==> config.mk <==
export PLATFORM = asap7
export DESIGN_NAME = data_memory_ctrl
export DESIGN_NICKNAME = d
export VERILOG_FILES = /design/src/rtl/data_memory_ctrl.sv
export SDC_FILE = /design/constraint.sdc
export NUM_CORES = 1
export LEC_CHECK = 0
export BUFFER_PORTS_ARGS = -buffer_cell BUFx2_ASAP7_75t_R
export CELL_PAD_IN_SITES_DETAIL_PLACEMENT = 1
export CELL_PAD_IN_SITES_GLOBAL_PLACEMENT = 2
export CORE_UTILIZATION = 42
export CORNER = TC
export CTS_BUF_LIST = BUFx16f_ASAP7_75t_R
export DETAILED_ROUTE_END_ITERATION = 10
export GPL_TIMING_DRIVEN = 0
export HOLD_SLACK_MARGIN = 8.0
export PLACE_DENSITY_LB_ADDON = 0.1
export SLEW_MARGIN = 30
export SYNTH_ARGS = -nofsm -noshare
export SYNTH_HDL_FRONTEND = slang
export SYNTH_SLANG_ARGS = --single-unit
==> constraint.sdc <==
# times in ps, capacitances in fF
create_clock -name clk -period 580 [get_ports clk]
set_input_delay 174 -clock clk [delete_from_list [all_inputs] [get_ports clk]]
set_output_delay 174 -clock clk [all_outputs]
set_load 5 [all_outputs]
==> src/rtl/data_memory_ctrl.sv <==
// Byte-addressable data memory for the 16-bit core: valid/ready requests, byte/word access,
// registered load data with a valid strobe, fault reporting and a post-reset clear sequence.
module data_memory_ctrl #(
  parameter int DATA_WIDTH = 16,
  parameter int ADDR_WIDTH = 16,
  parameter int DEPTH      = 32
) (
  input  logic                  clk,
  input  logic                  rst,
  input  logic                  MEMORY_REQ_VALID,
  output logic                  MEMORY_REQ_READY,
  input  logic                  MEMORY_WRITE_ENABLE,
  input  logic                  MEMORY_ACCESS_SIZE,
  input  logic                  MEMORY_READ_SIGNED,
  input  logic [ADDR_WIDTH-1:0] MEMORY_ACCESS_ADDR,
  input  logic [DATA_WIDTH-1:0] MEMORY_WRITE_DATA,
  output logic [DATA_WIDTH-1:0] MEMORY_READ_DATA,
  output logic                  MEMORY_READ_VALID,
  output logic                  MEMORY_ERROR,
  output logic                  MEMORY_INIT_DONE
);

  localparam int L  = DATA_WIDTH / 8;
  localparam int LB = $clog2(L);
  localparam int IW = (DEPTH > 1) ? $clog2(DEPTH) : 1;
  // One bit wider than the address so a span of 2**ADDR_WIDTH cannot wrap to zero
  localparam logic [ADDR_WIDTH:0] SPAN = (ADDR_WIDTH + 1)'(DEPTH * L);

  typedef enum logic [0:0] {
    ST_INIT = 1'b0,
    ST_IDLE = 1'b1
  } state_t;

  state_t                state_r;
  logic [IW-1:0]         ptr_r;
  logic                  ready_r;
  logic [DATA_WIDTH-1:0] rdata_r;
  logic                  rvalid_r;
  logic                  err_r;
  logic                  done_r;
  logic [DATA_WIDTH-1:0] mem_r [DEPTH];

  logic                  accept_s;
  logic [LB-1:0]         lane_s;
  logic [IW-1:0]         idx_s;
  logic                  oor_s;
  logic                  misal_s;
  logic                  fault_s;
  logic [DATA_WIDTH-1:0] rd_word_s;
  logic [7:0]            rd_byte_s;
  logic [DATA_WIDTH-1:0] load_data_s;
  logic [DATA_WIDTH-1:0] merge_s;
  logic                  wr_en_s;
  logic [IW-1:0]         wr_idx_s;
  logic [DATA_WIDTH-1:0] wr_data_s;

  assign MEMORY_REQ_READY  = ready_r;
  assign MEMORY_READ_DATA  = rdata_r;
  assign MEMORY_READ_VALID = rvalid_r;
  assign MEMORY_ERROR      = err_r;
  assign MEMORY_INIT_DONE  = done_r;

  // Request decode: word/lane split, fault detection and addressed-word read
  always_comb begin
    accept_s  = MEMORY_REQ_VALID & ready_r;
    lane_s    = MEMORY_ACCESS_ADDR[LB-1:0];
    idx_s     = MEMORY_ACCESS_ADDR[LB +: IW];
    oor_s     = ({1'b0, MEMORY_ACCESS_ADDR} >= SPAN);
    misal_s   = MEMORY_ACCESS_SIZE & (lane_s != {LB{1'b0}});
    fault_s   = oor_s | misal_s;
    rd_word_s = mem_r[idx_s];
    rd_byte_s = 8'h00;
    merge_s   = rd_word_s;
    for (int i = 0; i < L; i++) begin
      rd_byte_s = rd_byte_s | ((lane_s == LB'(i)) ? rd_word_s[i*8 +: 8] : 8'h00);
      merge_s[i*8 +: 8] = (lane_s == LB'(i)) ? MEMORY_WRITE_DATA[7:0] : rd_word_s[i*8 +: 8];
    end
    if (MEMORY_ACCESS_SIZE) begin
      load_data_s = rd_word_s;
    end else begin
      load_data_s = {{(DATA_WIDTH-8){MEMORY_READ_SIGNED & rd_byte_s[7]}}, rd_byte_s};
    end
  end

  // Array write port: clear pointer during INIT, otherwise accepted non-faulted stores
  always_comb begin
    if (state_r == ST_INIT) begin
      wr_en_s   = 1'b1;
      wr_idx_s  = ptr_r;
      wr_data_s = {DATA_WIDTH{1'b0}};
    end else begin
      wr_en_s   = accept_s & MEMORY_WRITE_ENABLE & ~fault_s;
      wr_idx_s  = idx_s;
      wr_data_s = MEMORY_ACCESS_SIZE ? MEMORY_WRITE_DATA : merge_s;
    end
  end

  // Memory array update
  always_ff @(posedge clk) begin
    if (wr_en_s) begin
      mem_r[wr_idx_s] <= wr_data_s;
    end
  end

  // Control FSM with registered handshake, load result and fault pulses
  always_ff @(posedge clk or posedge rst) begin
    if (rst) begin
      state_r  <= ST_INIT;
      ptr_r    <= {IW{1'b0}};
      ready_r  <= 1'b0;
      rdata_r  <= {DATA_WIDTH{1'b0}};
      rvalid_r <= 1'b0;
      err_r    <= 1'b0;
      done_r   <= 1'b0;
    end else begin
      case (state_r)
        ST_INIT: begin
          rvalid_r <= 1'b0;
          err_r    <= 1'b0;
          ptr_r    <= ptr_r + IW'(1);
          if (ptr_r == IW'(DEPTH - 1)) begin
            state_r <= ST_IDLE;
            ready_r <= 1'b1;
            done_r  <= 1'b1;
          end
        end
        ST_IDLE: begin
          rvalid_r <= accept_s & ~MEMORY_WRITE_ENABLE;
          err_r    <= accept_s & fault_s;
          if (accept_s && !MEMORY_WRITE_ENABLE) begin
            rdata_r <= fault_s ? {DATA_WIDTH{1'b0}} : load_data_s;
          end
        end
        default: begin
          state_r <= ST_INIT;
          ptr_r   <= {IW{1'b0}};
          ready_r <= 1'b0;
          done_r  <= 1'b0;
        end
      endcase
    end
  end

endmodule

; ---- Word level (Yosys, flattened, before mapping)
; Memory sizes are Yosys's and may differ from the RTL's.
; Cells that the tools add are included.
[totals]
ff_bits = 25
mem_bits_rw = 512
wordCells = 42
n_memories = 1
[op_classes]
addsub = 1
magnitude_cmp = 1
n_eq_ne = 1
n_mux = 16
bitwise_logic = 12
reduce_logical = 4
[memory_table]
columns = name, depth, word_bits, read_ports, rd_ports_with_merged_regs, wr, line_no
row1 = mem_r, 32, 16, 1, 0, 1, 41  ; logic [DATA_WIDTH-1:0] mem_r [DEPTH];
[ops]
columns = operator, n
row1 = 16-bit two-way mux, 4
row2 = 8-bit two-way mux, 4
row3 = "16-bit by 7-bit >= comparator with 1-bit output, second input constant", 1
row4 = 8-bit OR, 1
row5 = 1-bit AND, 7
row6 = "5-bit by 1-bit adder with 5-bit output, second input constant", 1
row7 = "5-bit equality test, second input constant", 1
row8 = 1-bit two-way mux, 5
row9 = 5-bit two-way mux, 1
row10 = 1-bit one-hot mux with 2 select lines, 2
row11 = 2-bit AND reduction, 2
row12 = 1-bit NOT, 3
row13 = 1-bit logical AND, 1
row14 = 1-bit zero test, 1
row15 = 1-bit OR, 1

; ---- Longest topological paths before layout
; Gate-level depths: netlist (run 1).
[depth]
depth_word = 7
depth_mapped = 11
mapped_depth_nobuf = 7

; ---- Least setup slack after synthesis (run 1)
; No wires, ideal clock.
[synth_timing]
kind = in2reg
start = input MEMORY_ACCESS_ADDR[1]
end = memory mem_r[0][1]
arrival_ps = 460.8
t_required_ps = 574.1
path_slack_ps = 113.3
cell_stages = 10
cell_sequence = BUFx3 BUFx3 BUFx2 OA211x2 OR3x1 AO33x2 OA21x2 OA21x2 BUFx3 AO21x1
[synth_via]
elab_chain_len = 7
elab_cells_between_ends = 12
classes_between = order compare (1) / mux (7) / bitwise (3) / memory (1)
[synth_rtl]
columns = element, line_no
row1 = start: declaration, 15  ; input logic [ADDR_WIDTH-1:0] MEMORY_ACCESS_ADDR,
row2 = 16-bit by 7-bit >= comparator with 1-bit output, 68  ; oor_s = ({1'b0, MEMORY_ACCESS_ADDR} >= SPAN);
row3 = 1-bit OR, 70  ; fault_s = oor_s | misal_s;
row4 = 1-bit NOT, 92  ; wr_en_s = accept_s & MEMORY_WRITE_ENABLE & ~fault_s;
row5 = 1-bit AND, 92
row6 = 1-bit two-way mux, 87  ; if (state_r == ST_INIT) begin
row7 = 1-bit two-way mux, 100  ; if (wr_en_s) begin
row8 = 1-bit two-way mux (implied by the code), 101  ; mem_r[wr_idx_s] <= wr_data_s;
row9 = end: declaration, 41
; Several ways; a longest one is shown, not always the timed one.

; ---- Final worst setup path (run 1)
[layout_timing]
start = input MEMORY_ACCESS_ADDR[1]
end = memory mem_r[3][13]
; Same word-level chain as after synthesis.

==> load_flow_metrics.sql, run 1 <==
INSERT INTO impl_metrics (metric_group, metric, value, unit) VALUES
('floorplanning', 'core_region_area', '872.5', 'um^2'),
('synthesis', 'post-synth-top-area-cell', 'DFFHQNx1_ASAP7_75t_R', ''),
('synthesis', 'postSynth.topFlopCell', 'DFFHQNx1_ASAP7_75t_R', ''),
('sta', 'worst_slew_pin_slew', '114.4', 'ps'),
('place', 'place_worst_setup_slack', '-26.64', 'ps'),
('detailed_routing', 'routed_wirelength', '14320', 'um'),
('cts', 'cts_tree', 'built', ''),
('synthesis', 'postSynthCellCount', '2950', ''),
('hold_path', 'worst_hold_path.num_cells', '1', ''),
('detailed_routing', 'drtPass1Iterations', '7', ''),
('hold_path', 'hold_start', 'mem_r[21][0]', ''),
('global_routing', 'grt_first_pass_wirelength', '18950', 'um'),
('cts', 'clockRootBuffer', 'BUFx16f_ASAP7_75t_R', ''),
('floorplanning', 'die_w', '31.71', 'um'),
('layout', 'final_util', '45.39', '%'),
('sta', 'finalSetupViolCount', '0', ''),
('synthesis', 'yosys-top-cells-count', '512 x DFFHQNx1_ASAP7_75t_R, 501 x NOR2x1_ASAP7_75t_R, 498 x AO21x1_ASAP7_75t_R', ''),
('global_routing', 'grt.total_usage', '16.62', '%'),
('detailed_routing', 'route.detailed.vias_per_inst', '8.766', ''),
('cts', 'cts_max_path_buffers', '3', ''),
('cts', 'cts_resized', '0', ''),
('power_and_ir_drop', 'fin_total_pwr', '2142', 'uW'),
('detailed_routing', 'route.detailed.wl_per_inst', '4.263', 'um'),
('setup_path', 'rr_worst_depth', '8', ''),
('setup_path', 'worstSetupPathType', 'in -> reg', ''),
('floorplanning', 'top_level_pins', '58', ''),
('setup_path', 'data_arrival_time_of_the_worst_path', '613', 'ps'),
('place', 'gp_routability_congestion', '0.6736', ''),
('synthesis', 'synth_cell_type_count', '34', ''),
('global_routing', 'globalRouteOverflowTotal', '0', ''),
('sta', 'postLayoutSetupSlackWorst', '42.15', 'ps'),
('cts', 'post_cts.repair.setup_buffers', '0', ''),
('run', 'drv_cap', '0', ''),
('cts', 'cts_hold_buf', '0', ''),
('cts', 'clock-sinks', '537', ''),
('synthesis', 'netlist_area_before_placement', '370.6', 'um^2'),
('sta', 'hold_violations', '0', ''),
('synthesis', 'async_reset_ff_share', '4.655', '%'),
('synthesis', 'synth.ff_latch_count', '537', ''),
('layout', 'layout.cell_area.non_filler', '396.0', 'um^2'),
('sta', 'final.min_clock_period', '537.9', 'ps'),
('layout', 'area_growth', '6.849', '%'),
('synthesis', 'yosys-top-cells-area', 'DFFHQNx1_ASAP7_75t_R 40%, NOR2x1_ASAP7_75t_R 12%, AO21x1_ASAP7_75t_R 12%', ''),
('floorplanning', 'chip_height', '31.71', 'um'),
('setup_path', 'reg2reg_setup_slack', '196', 'ps'),
('sta', 'maxClockFrequency', '1859', 'MHz'),
('sta', 'rsz0062_at_grt', 'false', ''),
('hold_path', 'worstHoldPathType', 'reg -> reg', ''),
('cts', 'cts_htree_levels', '1', ''),
('place', 'portBuffers', '55', ''),
('global_routing', 'grt_pass1_vias', '25300', ''),
('layout', 'nNetsFinal', '3101', ''),
('setup_path', 'endpoint_kind', 'flip-flop', ''),
('hold_path', 'end_point_of_the_worst_hold_path', 'mem_r[21][0]', ''),
('place', 'place.detailed.hpwl', '10370', 'um'),
('status', 'status', 'finished, final reports clean', ''),
('cts', 'worst_setup_hold_path_clk_slew', '19', 'ps'),
('synthesis', 'yosys.cell_count.top_type', 'DFFHQNx1_ASAP7_75t_R', ''),
('detailed_routing', 'drt_drc_violations_left', '0', ''),
('detailed_routing', 'drt_iter0_drc', '805', ''),
('place', 'dpl_cell_area', '383.6', 'um^2'),
('sta', 'fin_setup_tns', '0', 'ps'),
('sta', 'timing.slew.headroom', '64.25', '%'),
('power_and_ir_drop', 'power_per_cell_area', '5409', 'nW/um^2'),
('synthesis', 'ys.warnings.count', '1', ''),
('setup_path', 'crit-reg2reg-launch', 'MEMORY_REQ_READY', ''),
('setup_path', 'setup.worst_path.start_class', 'primary input', ''),
('cts', 'cts_made_buffers', '30', ''),
('layout', 'drive_gt1_share', '24.17', '%'),
('power_and_ir_drop', 'power.ir.vdd_worst', '3076', 'uV'),
('synthesis', 'part_of_the_yosys_area_used_for_sequential_elements', '42.84', '%');
[area by class of cell]
type                            instances  area, um^2
Tie cell                               25       1.094
Inverter                              260       11.40
Buffer                                255       20.92
Clock buffer                           33       10.59
Clock inverter                         23       1.487
Tap cell                              273       7.961
Sequential cell                       537       158.8
Timing Repair Buffer                   57       4.301
Fill cell                            5630       476.5
Multi-Input combinational cell       1897       179.5
[layout by cell type, fill, tap and decap left out, types with 2 or more instances in the layout]
cell type and n:
NOR2x1_ASAP7_75t_R 501, BUFx6f_ASAP7_75t_R 12, TIEHIx1_ASAP7_75t_R 25, AND3x1_ASAP7_75t_R 18, OR4x1_ASAP7_75t_R 4, AO33x2_ASAP7_75t_R 42
OR3x1_ASAP7_75t_R 114, OA22x2_ASAP7_75t_R 8, INVx2_ASAP7_75t_R 9, AND2x2_ASAP7_75t_R 54, BUFx3_ASAP7_75t_R 58, AO21x1_ASAP7_75t_R 498
OAI21x1_ASAP7_75t_R 7, BUFx16f_ASAP7_75t_R 33, AOI21x1_ASAP7_75t_R 2, BUFx4f_ASAP7_75t_R 13, NAND2x1_ASAP7_75t_R 323, OA211x2_ASAP7_75t_R 233
BUFx2_ASAP7_75t_R 228, OA21x2_ASAP7_75t_R 24, XNOR2x2_ASAP7_75t_R 3, AOI22x1_ASAP7_75t_R 3, AO221x1_ASAP7_75t_R 8, INVx1_ASAP7_75t_R 264
DFFASRHQNx1_ASAP7_75t_R 25, OR5x1_ASAP7_75t_R 2, OAI22x1_ASAP7_75t_R 32, OR2x2_ASAP7_75t_R 16, DFFHQNx1_ASAP7_75t_R 512, INVx3_ASAP7_75t_R 7
[state kept, by name, summed over array words and instances (netlist names)]
name / count
MEMORY_READ_DATA: 16
mem_r: 512
state_r: 1
MEMORY_ERROR: 1
MEMORY_READ_VALID: 1
MEMORY_REQ_READY: 1
ptr_r: 5
[stage by stage]
stage / instances / hold WS, ps
final: 3360 / 52.92
after CTS: 3358 / 52.77
after detailed placement: 3302 / 52.78
after floorplan: 2974 / 50.86
after global routing: 3360 / 53.08
after global placement: 3302 / 52.09
[kinds of logic (layout without fill, tap and decap cells)]
group | count (synthesis) | in the layout | share of synthesized area, %
AND/OR/NAND/NOR | 1034 | 1034 | 24.46
other | 1 | 25 | 0.01180
flip-flops | 537 | 537 | 42.84
XOR/XNOR | 4 | 4 | 0.1731
AO/OA/AOI/OAI | 859 | 859 | 23.79
buffers and inverters | 515 | 628 | 8.722
[worst max path at each step]
stage | start | endpoint | depth (start not counted)
after floorplan | MEMORY_ACCESS_ADDR[1] | mem_r[0][1] | 10
after global placement | MEMORY_ACCESS_ADDR[1] | mem_r[31][13] | 11
after detailed placement | MEMORY_ACCESS_ADDR[1] | mem_r[5][13] | 11
after CTS | MEMORY_ACCESS_ADDR[1] | mem_r[31][13] | 11
after global routing | MEMORY_ACCESS_ADDR[1] | mem_r[31][13] | 11
final | MEMORY_ACCESS_ADDR[1] | mem_r[3][13] | 11
[report_power, final]
group	internal [uW]	switching, uW
Sequential	1080	0.336
Clock	403	411
Combinational	83.8	168
[critical path, cell delays in order]
cell and delay (ps):
BUFx2_ASAP7_75t_R 20, BUFx3_ASAP7_75t_R 27, BUFx3_ASAP7_75t_R 36, BUFx2_ASAP7_75t_R 51, OA211x2_ASAP7_75t_R 59, OR3x1_ASAP7_75t_R 32, AO21x1_ASAP7_75t_R 31, AND4x1_ASAP7_75t_R 36
OA211x2_ASAP7_75t_R 49, BUFx2_ASAP7_75t_R 45, AO21x1_ASAP7_75t_R 32
[metal layers]
layer	GRT usage, %	vias to the layer above	wire length, um
M7	0.08317	-	8
M6	0.09280	2	14
M5	3.491	8	483
M4	5.972	219	1776
M3	33.23	2227	6661
M2	38.33	17014	5379
M1	-	9985	-
(Power assumes the default switching activity.)
==> run 2, diff against run 1 <==
--- a/config.mk
+++ b/config.mk
@@ -6,9 +6,7 @@
 export NUM_CORES = 1
 export LEC_CHECK = 0
 export BUFFER_PORTS_ARGS = -buffer_cell BUFx2_ASAP7_75t_R
-export CELL_PAD_IN_SITES_DETAIL_PLACEMENT = 1
-export CELL_PAD_IN_SITES_GLOBAL_PLACEMENT = 2
-export CORE_UTILIZATION = 42
+export CORE_UTILIZATION = 50
 export CORNER = TC
 export CTS_BUF_LIST = BUFx16f_ASAP7_75t_R
 export DETAILED_ROUTE_END_ITERATION = 10
==> run 2 against run 1 <==
Flip-flop and latch count is the same. Power up 1.6%. Clock skew up 2.3 ps. Worst hold slack got worse by 0.35 ps. Setup slack gained 4.6 ps. Non-clock buffer count did not move. Core utilization rose by 8.7 points. Register-to-register slack improved by 9 ps. Largest cell class unchanged.
==> load_flow_metrics.sql, run 2 (synthesis gave the netlist of run 1 again) <==
INSERT INTO impl_metrics (metric_group, metric, value, unit) VALUES
('status', 'status', 'finished, final reports clean', ''),
('layout', 'commonest_cells_after_routing_fill_and_taps_aside', '512 x DFFHQNx1_ASAP7_75t_R, 501 x NOR2x1_ASAP7_75t_R, 498 x AO21x1_ASAP7_75t_R, 323 x NAND2x1_ASAP7_75t_R, 260 x INVx1_ASAP7_75t_R', ''),
('global_routing', 'grt_start_max_net_pins', '26', ''),
('setup_path', 'worstSetupPathType', 'in -> reg', ''),
('floorplanning', 'chip_height', '29.23', 'um'),
('power_and_ir_drop', 'power.ir.vdd_worst', '4998', 'uV'),
('cts', 'post_cts.repair.setup_buffers', '0', ''),
('run', 'drv_cap', '0', ''),
('detailed_routing', 'antenna_nets_post_route', '0', ''),
('setup_path', 'endpoint_kind', 'flip-flop', ''),
('detailed_routing', 'wirelength_m2', '4327', 'um'),
('layout', 'area_growth', '7.022', '%'),
('layout', 'largest_register', 'mem_r', ''),
('setup_path', 'data_arrival_time_of_the_worst_path', '606', 'ps'),
('power_and_ir_drop', 'power_per_cell_area', '5487', 'nW/um^2'),
('cts', 'worst_setup_hold_path_clk_slew', '17', 'ps'),
('detailed_routing', 'route.detailed.wl_per_inst', '3.920', 'um'),
('layout', 'largest_register_ff_count', '512', ''),
('setup_path', 'critical_path_required', '653', 'ps'),
('layout', 'layout.filler_cells', '3890', ''),
('sta', 'timing.clock.skew', '14.93', 'ps'),
('sta', 'rsz0062_at_grt', 'false', ''),
('layout', 'multi_input_comb_area', '179.5', 'um^2'),
('cts', 'clock-sinks', '537', ''),
('global_routing', 'grt.total_usage', '17.59', '%'),
('sta', 'final-max-slew-violation-count', '0', ''),
('floorplanning', 'placementRows', '100', ''),
('floorplanning', 'top_level_pins', '58', ''),
('floorplanning', 'die_w', '29.23', 'um'),
('sta', 'maxClockFrequency', '1875', 'MHz'),
('detailed_routing', 'routed_wirelength', '13080', 'um'),
('cts', 'cts_tree', 'built', ''),
('cts', 'cts_hold_buf', '0', ''),
('cts', 'cts_resized', '0', ''),
('cts', 'cts_made_buffers', '30', ''),
('global_routing', 'grt_pass1_vias', '24102', ''),
('cts', 'cts_max_path_buffers', '3', ''),
('setup_path', 'cp_max_fo', '10', ''),
('sta', 'fin_setup_tns', '0', 'ps'),
('sta', 'timing.slew.headroom', '60.32', '%'),
('detailed_routing', 'vias_post_dr', '29218', ''),
('layout', 'layout.cells.most_common', 'DFFHQNx1_ASAP7_75t_R', ''),
('power_and_ir_drop', 'fin_total_pwr', '2177', 'uW'),
('place', 'place.detailed.hpwl', '9312', 'um'),
('layout', 'nNetsFinal', '3101', ''),
('setup_path', 'setup.worst_path.start_class', 'primary input', ''),
('place', 'portBuffers', '55', ''),
('cts', 'insertion_delay', '91', 'ps'),
('layout', 'drive_gt1_share', '24.27', '%'),
('floorplanning', 'initial_core_util', '50.53', '%'),
('sta', 'hold_violations', '0', ''),
('detailed_routing', 'drt_drc_violations_left', '0', ''),
('hold_path', 'worstHoldPathType', 'reg -> reg', ''),
('layout', 'regArea', '158.8', 'um^2'),
('global_routing', 'grt_first_pass_wirelength', '17380', 'um'),
('sta', 'finalSetupViolCount', '0', ''),
('detailed_routing', 'm4RoutedLength', '2094', 'um'),
('sta', 'final.period_utilization', '91.95', '%'),
('place', 'gp_routability_congestion', '0.7021', ''),
('global_routing', 'globalRouteOverflowTotal', '0', ''),
('detailed_routing', 'drt_iter0_drc', '792', ''),
('floorplanning', 'dieArea', '854.1', 'um^2'),
('detailed_routing', 'route.detailed.vias_per_inst', '8.756', ''),
('power_and_ir_drop', 'power.static_leakage', '0.3821', 'uW'),
('floorplanning', 'core_region_area', '733.4', 'um^2'),
('sta', 'final.min_clock_period', '533.3', 'ps'),
('cts', 'cts_htree_levels', '1', ''),
('sta', 'worst_slew_pin_slew', '127.0', 'ps'),
('detailed_routing', 'detailroute.wirelength.m3', '6029', 'um'),
('layout', 'antenna-diode-count', '0', ''),
('cts', 'clockRootBuffer', 'BUFx16f_ASAP7_75t_R', ''),
('layout', 'final_util', '54.08', '%'),
('detailed_routing', 'drtPass1Iterations', '4', '');
run 2: final cells by class:
type	count	share of cell area, %
Tap cell	251	1.845
Timing Repair Buffer	57	1.084
Inverter	260	2.875
Buffer	255	5.275
Sequential cell	537	40.03
Tie cell	25	0.2757
Clock inverter	19	0.4558
Clock buffer	36	2.911
Multi-Input combinational cell	1897	45.25
run 2: routing by layer:
metal	track usage (%)	part of all wire [%]	up-vias
M1	-	-	9984
M2	37.87	33	16002
M3	34.70	46	2820
M4	8.878	16	372
M5	4.538	4.2	38
M6	0.5301	0.55	2
M7	0.1039	0.069	-
run 2: metrics by stage:
step	hold slack [ps]	area (um^2)	worst slack [ps]	cells
5_1_grt	53.73	396.6	58.12	3337
3_5_place_dp	52.39	383.0	-13.89	3280
3_3_place_gp	52.12	383.0	-16.03	3280
6_report	52.57	396.6	46.70	3337
4_1_cts	52.35	396.3	70.15	3335
2_1_floorplan	50.86	371.7	113.3	2974
run 2: critical path, stage by stage:
cell and delay, ps:
BUFx2_ASAP7_75t_R 19, BUFx3_ASAP7_75t_R 26, BUFx3_ASAP7_75t_R 34, BUFx2_ASAP7_75t_R 50, OA211x2_ASAP7_75t_R 54, OR3x1_ASAP7_75t_R 32, AO21x1_ASAP7_75t_R 33, AND4x1_ASAP7_75t_R 39
OA211x2_ASAP7_75t_R 50, BUFx2_ASAP7_75t_R 45, AO21x1_ASAP7_75t_R 32
run 2: worst paths after layout:
check / from / endpoint / slack, ps / cells after the start
min in group asynchronous: rst / MEMORY_READ_DATA[13] / 94 / 2
max: MEMORY_ACCESS_ADDR[1] / mem_r[24][13] / 47 / 11
min reg2reg: mem_r[21][0] / mem_r[21][0] / 53 / 1
min: mem_r[21][0] / mem_r[21][0] / 53 / 1
max in group asynchronous: rst / MEMORY_READ_DATA[6] / 428 / 3
max reg2reg: state_r / mem_r[29][3] / 205 / 9
run 2: where the power goes:
group / total [uW] / leakage (uW) / internal (uW) / switching (uW)
Combinational: 250 / 0.247 / 83.7 / 166
Sequential: 1070 / 0.116 / 1070 / 0.336
Clock: 852 / 0.0199 / 437 / 415
Total: 2180 / 0.382 / 1600 / 581
==> run 3, diff against run 2 <==
--- a/config.mk
+++ b/config.mk
@@ -6,6 +6,7 @@
 export NUM_CORES = 1
 export LEC_CHECK = 0
 export BUFFER_PORTS_ARGS = -buffer_cell BUFx2_ASAP7_75t_R
+export CORE_ASPECT_RATIO = 0.7
 export CORE_UTILIZATION = 50
 export CORNER = TC
 export CTS_BUF_LIST = BUFx16f_ASAP7_75t_R
==> run 3 against run 2 <==
Via count up 0.81%. Design area down 1.1%. Combinational power down 2%. Clock-buffer cell count down 8. First-iteration DRC count down 1.3%. Power down 5.6%. Setup slack worse by 26 ps. Wire length down 0.89%. Sequential power about the same. Cell count down 1.4%. Non-clock buffer count unchanged. Global-route usage about the same. Critical path type unchanged. Largest cell class unchanged. Highest routed layer is now M6.
==> load_flow_metrics.sql, run 3 (synthesis gave the netlist of run 1 again) <==
INSERT INTO impl_metrics (metric_group, metric, value, unit) VALUES
('status', 'status', 'finished, final reports clean', ''),
('sta', 'postLayoutSetupSlackWorst', '21.04', 'ps'),
('cts', 'clock-sinks', '537', ''),
('cts', 'cts_hold_buf', '0', ''),
('sta', 'fin_setup_tns', '0', 'ps'),
('sta', 'finalSetupViolCount', '0', ''),
('setup_path', 'cp_max_fo', '10', ''),
('detailed_routing', 'drt_drc_violations_left', '0', ''),
('cts', 'worst_setup_hold_path_clk_slew', '19', 'ps'),
('cts', 'insertion_delay', '86', 'ps'),
('global_routing', 'grt_start_max_net_pins', '26', ''),
('sta', 'final-max-slew-violation-count', '0', ''),
('sta', 'hold_violations', '0', ''),
('setup_path', 'data_arrival_time_of_the_worst_path', '632', 'ps'),
('global_routing', 'globalRouteOverflowTotal', '0', ''),
('floorplanning', 'core_region_area', '737.3', 'um^2'),
('layout', 'layout.cells.most_common', 'DFFHQNx1_ASAP7_75t_R', ''),
('detailed_routing', 'route.detailed.wl_per_inst', '3.941', 'um'),
('cts', 'cts_tree', 'built', ''),
('place', 'portBuffers', '55', ''),
('setup_path', 'worstSetupPathType', 'in -> reg', ''),
('cts', 'cts_htree_levels', '1', ''),
('layout', 'area_growth', '5.874', '%'),
('detailed_routing', 'route.detailed.vias_per_inst', '8.953', ''),
('setup_path', 'setup.worst_path.start_class', 'primary input', ''),
('layout', 'drive_gt1_share', '23.90', '%'),
('layout', 'largest_register', 'mem_r', ''),
('cts', 'cts_made_buffers', '27', ''),
('global_routing', 'grt_pass1_vias', '24116', ''),
('layout', 'largest_register_ff_count', '512', ''),
('sta', 'timing.clock.skew', '12.25', 'ps'),
('floorplanning', 'die_w', '34.54', 'um'),
('sta', 'rsz0062_at_grt', 'false', ''),
('place', 'place_worst_setup_slack', '-30.03', 'ps'),
('place', 'place.detailed.hpwl', '9433', 'um'),
('sta', 'worst_slew_pin_slew', '137.3', 'ps'),
('layout', 'layout.cell_area.non_filler', '392.4', 'um^2'),
('setup_path', 'critical_path_required', '653', 'ps'),
('run', 'drv_cap', '0', ''),
('detailed_routing', 'drtPass1Iterations', '4', ''),
('setup_path', 'endpoint_kind', 'flip-flop', ''),
('floorplanning', 'placementRows', '84', ''),
('detailed_routing', 'antenna_nets_post_route', '0', ''),
('layout', 'commonest_cells_after_routing_fill_and_taps_aside', '512 x DFFHQNx1_ASAP7_75t_R, 501 x NOR2x1_ASAP7_75t_R, 498 x AO21x1_ASAP7_75t_R, 323 x NAND2x1_ASAP7_75t_R, 266 x INVx1_ASAP7_75t_R', ''),
('hold_path', 'worstHoldPathType', 'reg -> reg', ''),
('floorplanning', 'dieArea', '855.8', 'um^2'),
('detailed_routing', 'drt_iter0_drc', '782', ''),
('global_routing', 'grt.total_usage', '17.56', '%'),
('power_and_ir_drop', 'power.static_leakage', '0.3778', 'uW'),
('layout', 'nNetsFinal', '3098', ''),
('sta', 'final.min_clock_period', '559.0', 'ps'),
('sta', 'timing.slew.headroom', '57.08', '%'),
('place', 'dpl_cell_area', '381.8', 'um^2'),
('global_routing', 'grt_first_pass_wirelength', '17250', 'um'),
('power_and_ir_drop', 'power.ir.vdd_worst', '4250', 'uV'),
('floorplanning', 'initial_core_util', '50.27', '%'),
('power_and_ir_drop', 'power_per_cell_area', '5234', 'nW/um^2'),
('cts', 'clockRootBuffer', 'BUFx16f_ASAP7_75t_R', ''),
('detailed_routing', 'vias_post_dr', '29455', ''),
('detailed_routing', 'routed_wirelength', '12970', 'um'),
('place', 'gp_routability_congestion', '0.6852', ''),
('layout', 'antenna-diode-count', '0', ''),
('sta', 'final.period_utilization', '96.37', '%'),
('cts', 'cts_max_path_buffers', '3', ''),
('floorplanning', 'top_level_pins', '58', ''),
('floorplanning', 'chip_height', '24.78', 'um'),
('cts', 'post_cts.repair.setup_buffers', '0', ''),
('cts', 'cts_resized', '0', ''),
('layout', 'final_util', '53.22', '%'),
('sta', 'maxClockFrequency', '1789', 'MHz');
## run 3: changes by cell type in the layout (fill, tap and decap cells not counted), moves of 2 or more
cell,previous run,this run
INVx2_ASAP7_75t_R,10,8
INVx8_ASAP7_75t_R,0,2
INVx1_ASAP7_75t_R,260,266
BUFx16f_ASAP7_75t_R,36,28
## run 3: area by class of cell
cell class / count / area, um^2
multi-input combinational: 1897 / 179.5
timing repair buffer: 57 / 4.301
clock inverter: 20 / 1.283
clock buffer: 28 / 8.981
inverter: 260 / 11.40
sequential: 537 / 158.8
buffer: 255 / 20.92
tie: 25 / 1.094
fill: 3759 / 344.9
tap: 211 / 6.153
## run 3: report_power, final
group / switching (uW) / leakage, uW / internal [uW]
logic: 161 / 0.247 / 83.6
clock network: 391 / 0.0156 / 343
registers: 0.339 / 0.116 / 1070
total: 552 / 0.378 / 1500
## run 3: final timing paths
kind	start	end	slack [ps]	depth (start not counted)
min reg2reg	mem_r[25][0]	mem_r[25][0]	52	1
max in group asynchronous	rst	ptr_r[0]	419	3
min	mem_r[25][0]	mem_r[25][0]	52	1
max	MEMORY_ACCESS_ADDR[1]	mem_r[15][15]	21	10
min in group asynchronous	rst	MEMORY_READ_DATA[5]	98	2
max reg2reg	state_r	mem_r[5][11]	200	9
## run 3: stage by stage
stage / cells / hold WS, ps / power, uW
2_1_floorplan: 2974 / 50.86 / 1273
3_3_place_gp: 3240 / 52.13 / 1349
3_5_place_dp: 3240 / 52.54 / 1349
4_1_cts: 3288 / 52.43 / 2041
5_1_grt: 3290 / 53.30 / 2077
6_report: 3290 / 52.43 / 2054
## run 3: worst max-delay path, stage by stage
cell                 delay [ps]
BUFx2_ASAP7_75t_R            19
BUFx3_ASAP7_75t_R            27
BUFx2_ASAP7_75t_R            42
NOR2x1_ASAP7_75t_R           70
AO33x2_ASAP7_75t_R           77
OA21x2_ASAP7_75t_R           29
OR4x1_ASAP7_75t_R            57
OA211x2_ASAP7_75t_R          52
BUFx3_ASAP7_75t_R            35
AO21x1_ASAP7_75t_R           29
## run 3: layer usage
metal / up-vias / share of wire [%] / routed length [um] / GRT usage (%)
M6: 0 / 0.61 / 79 / 0.6063
M3: 2971 / 42 / 5433 / 31.19
M5: 33 / 3.0 / 383 / 3.212
M4: 317 / 20 / 2566 / 10.79
M2: 16160 / 35 / 4502 / 41.21
M1: 9974 / - / - / -
M7: - / 0 / 0 / 0
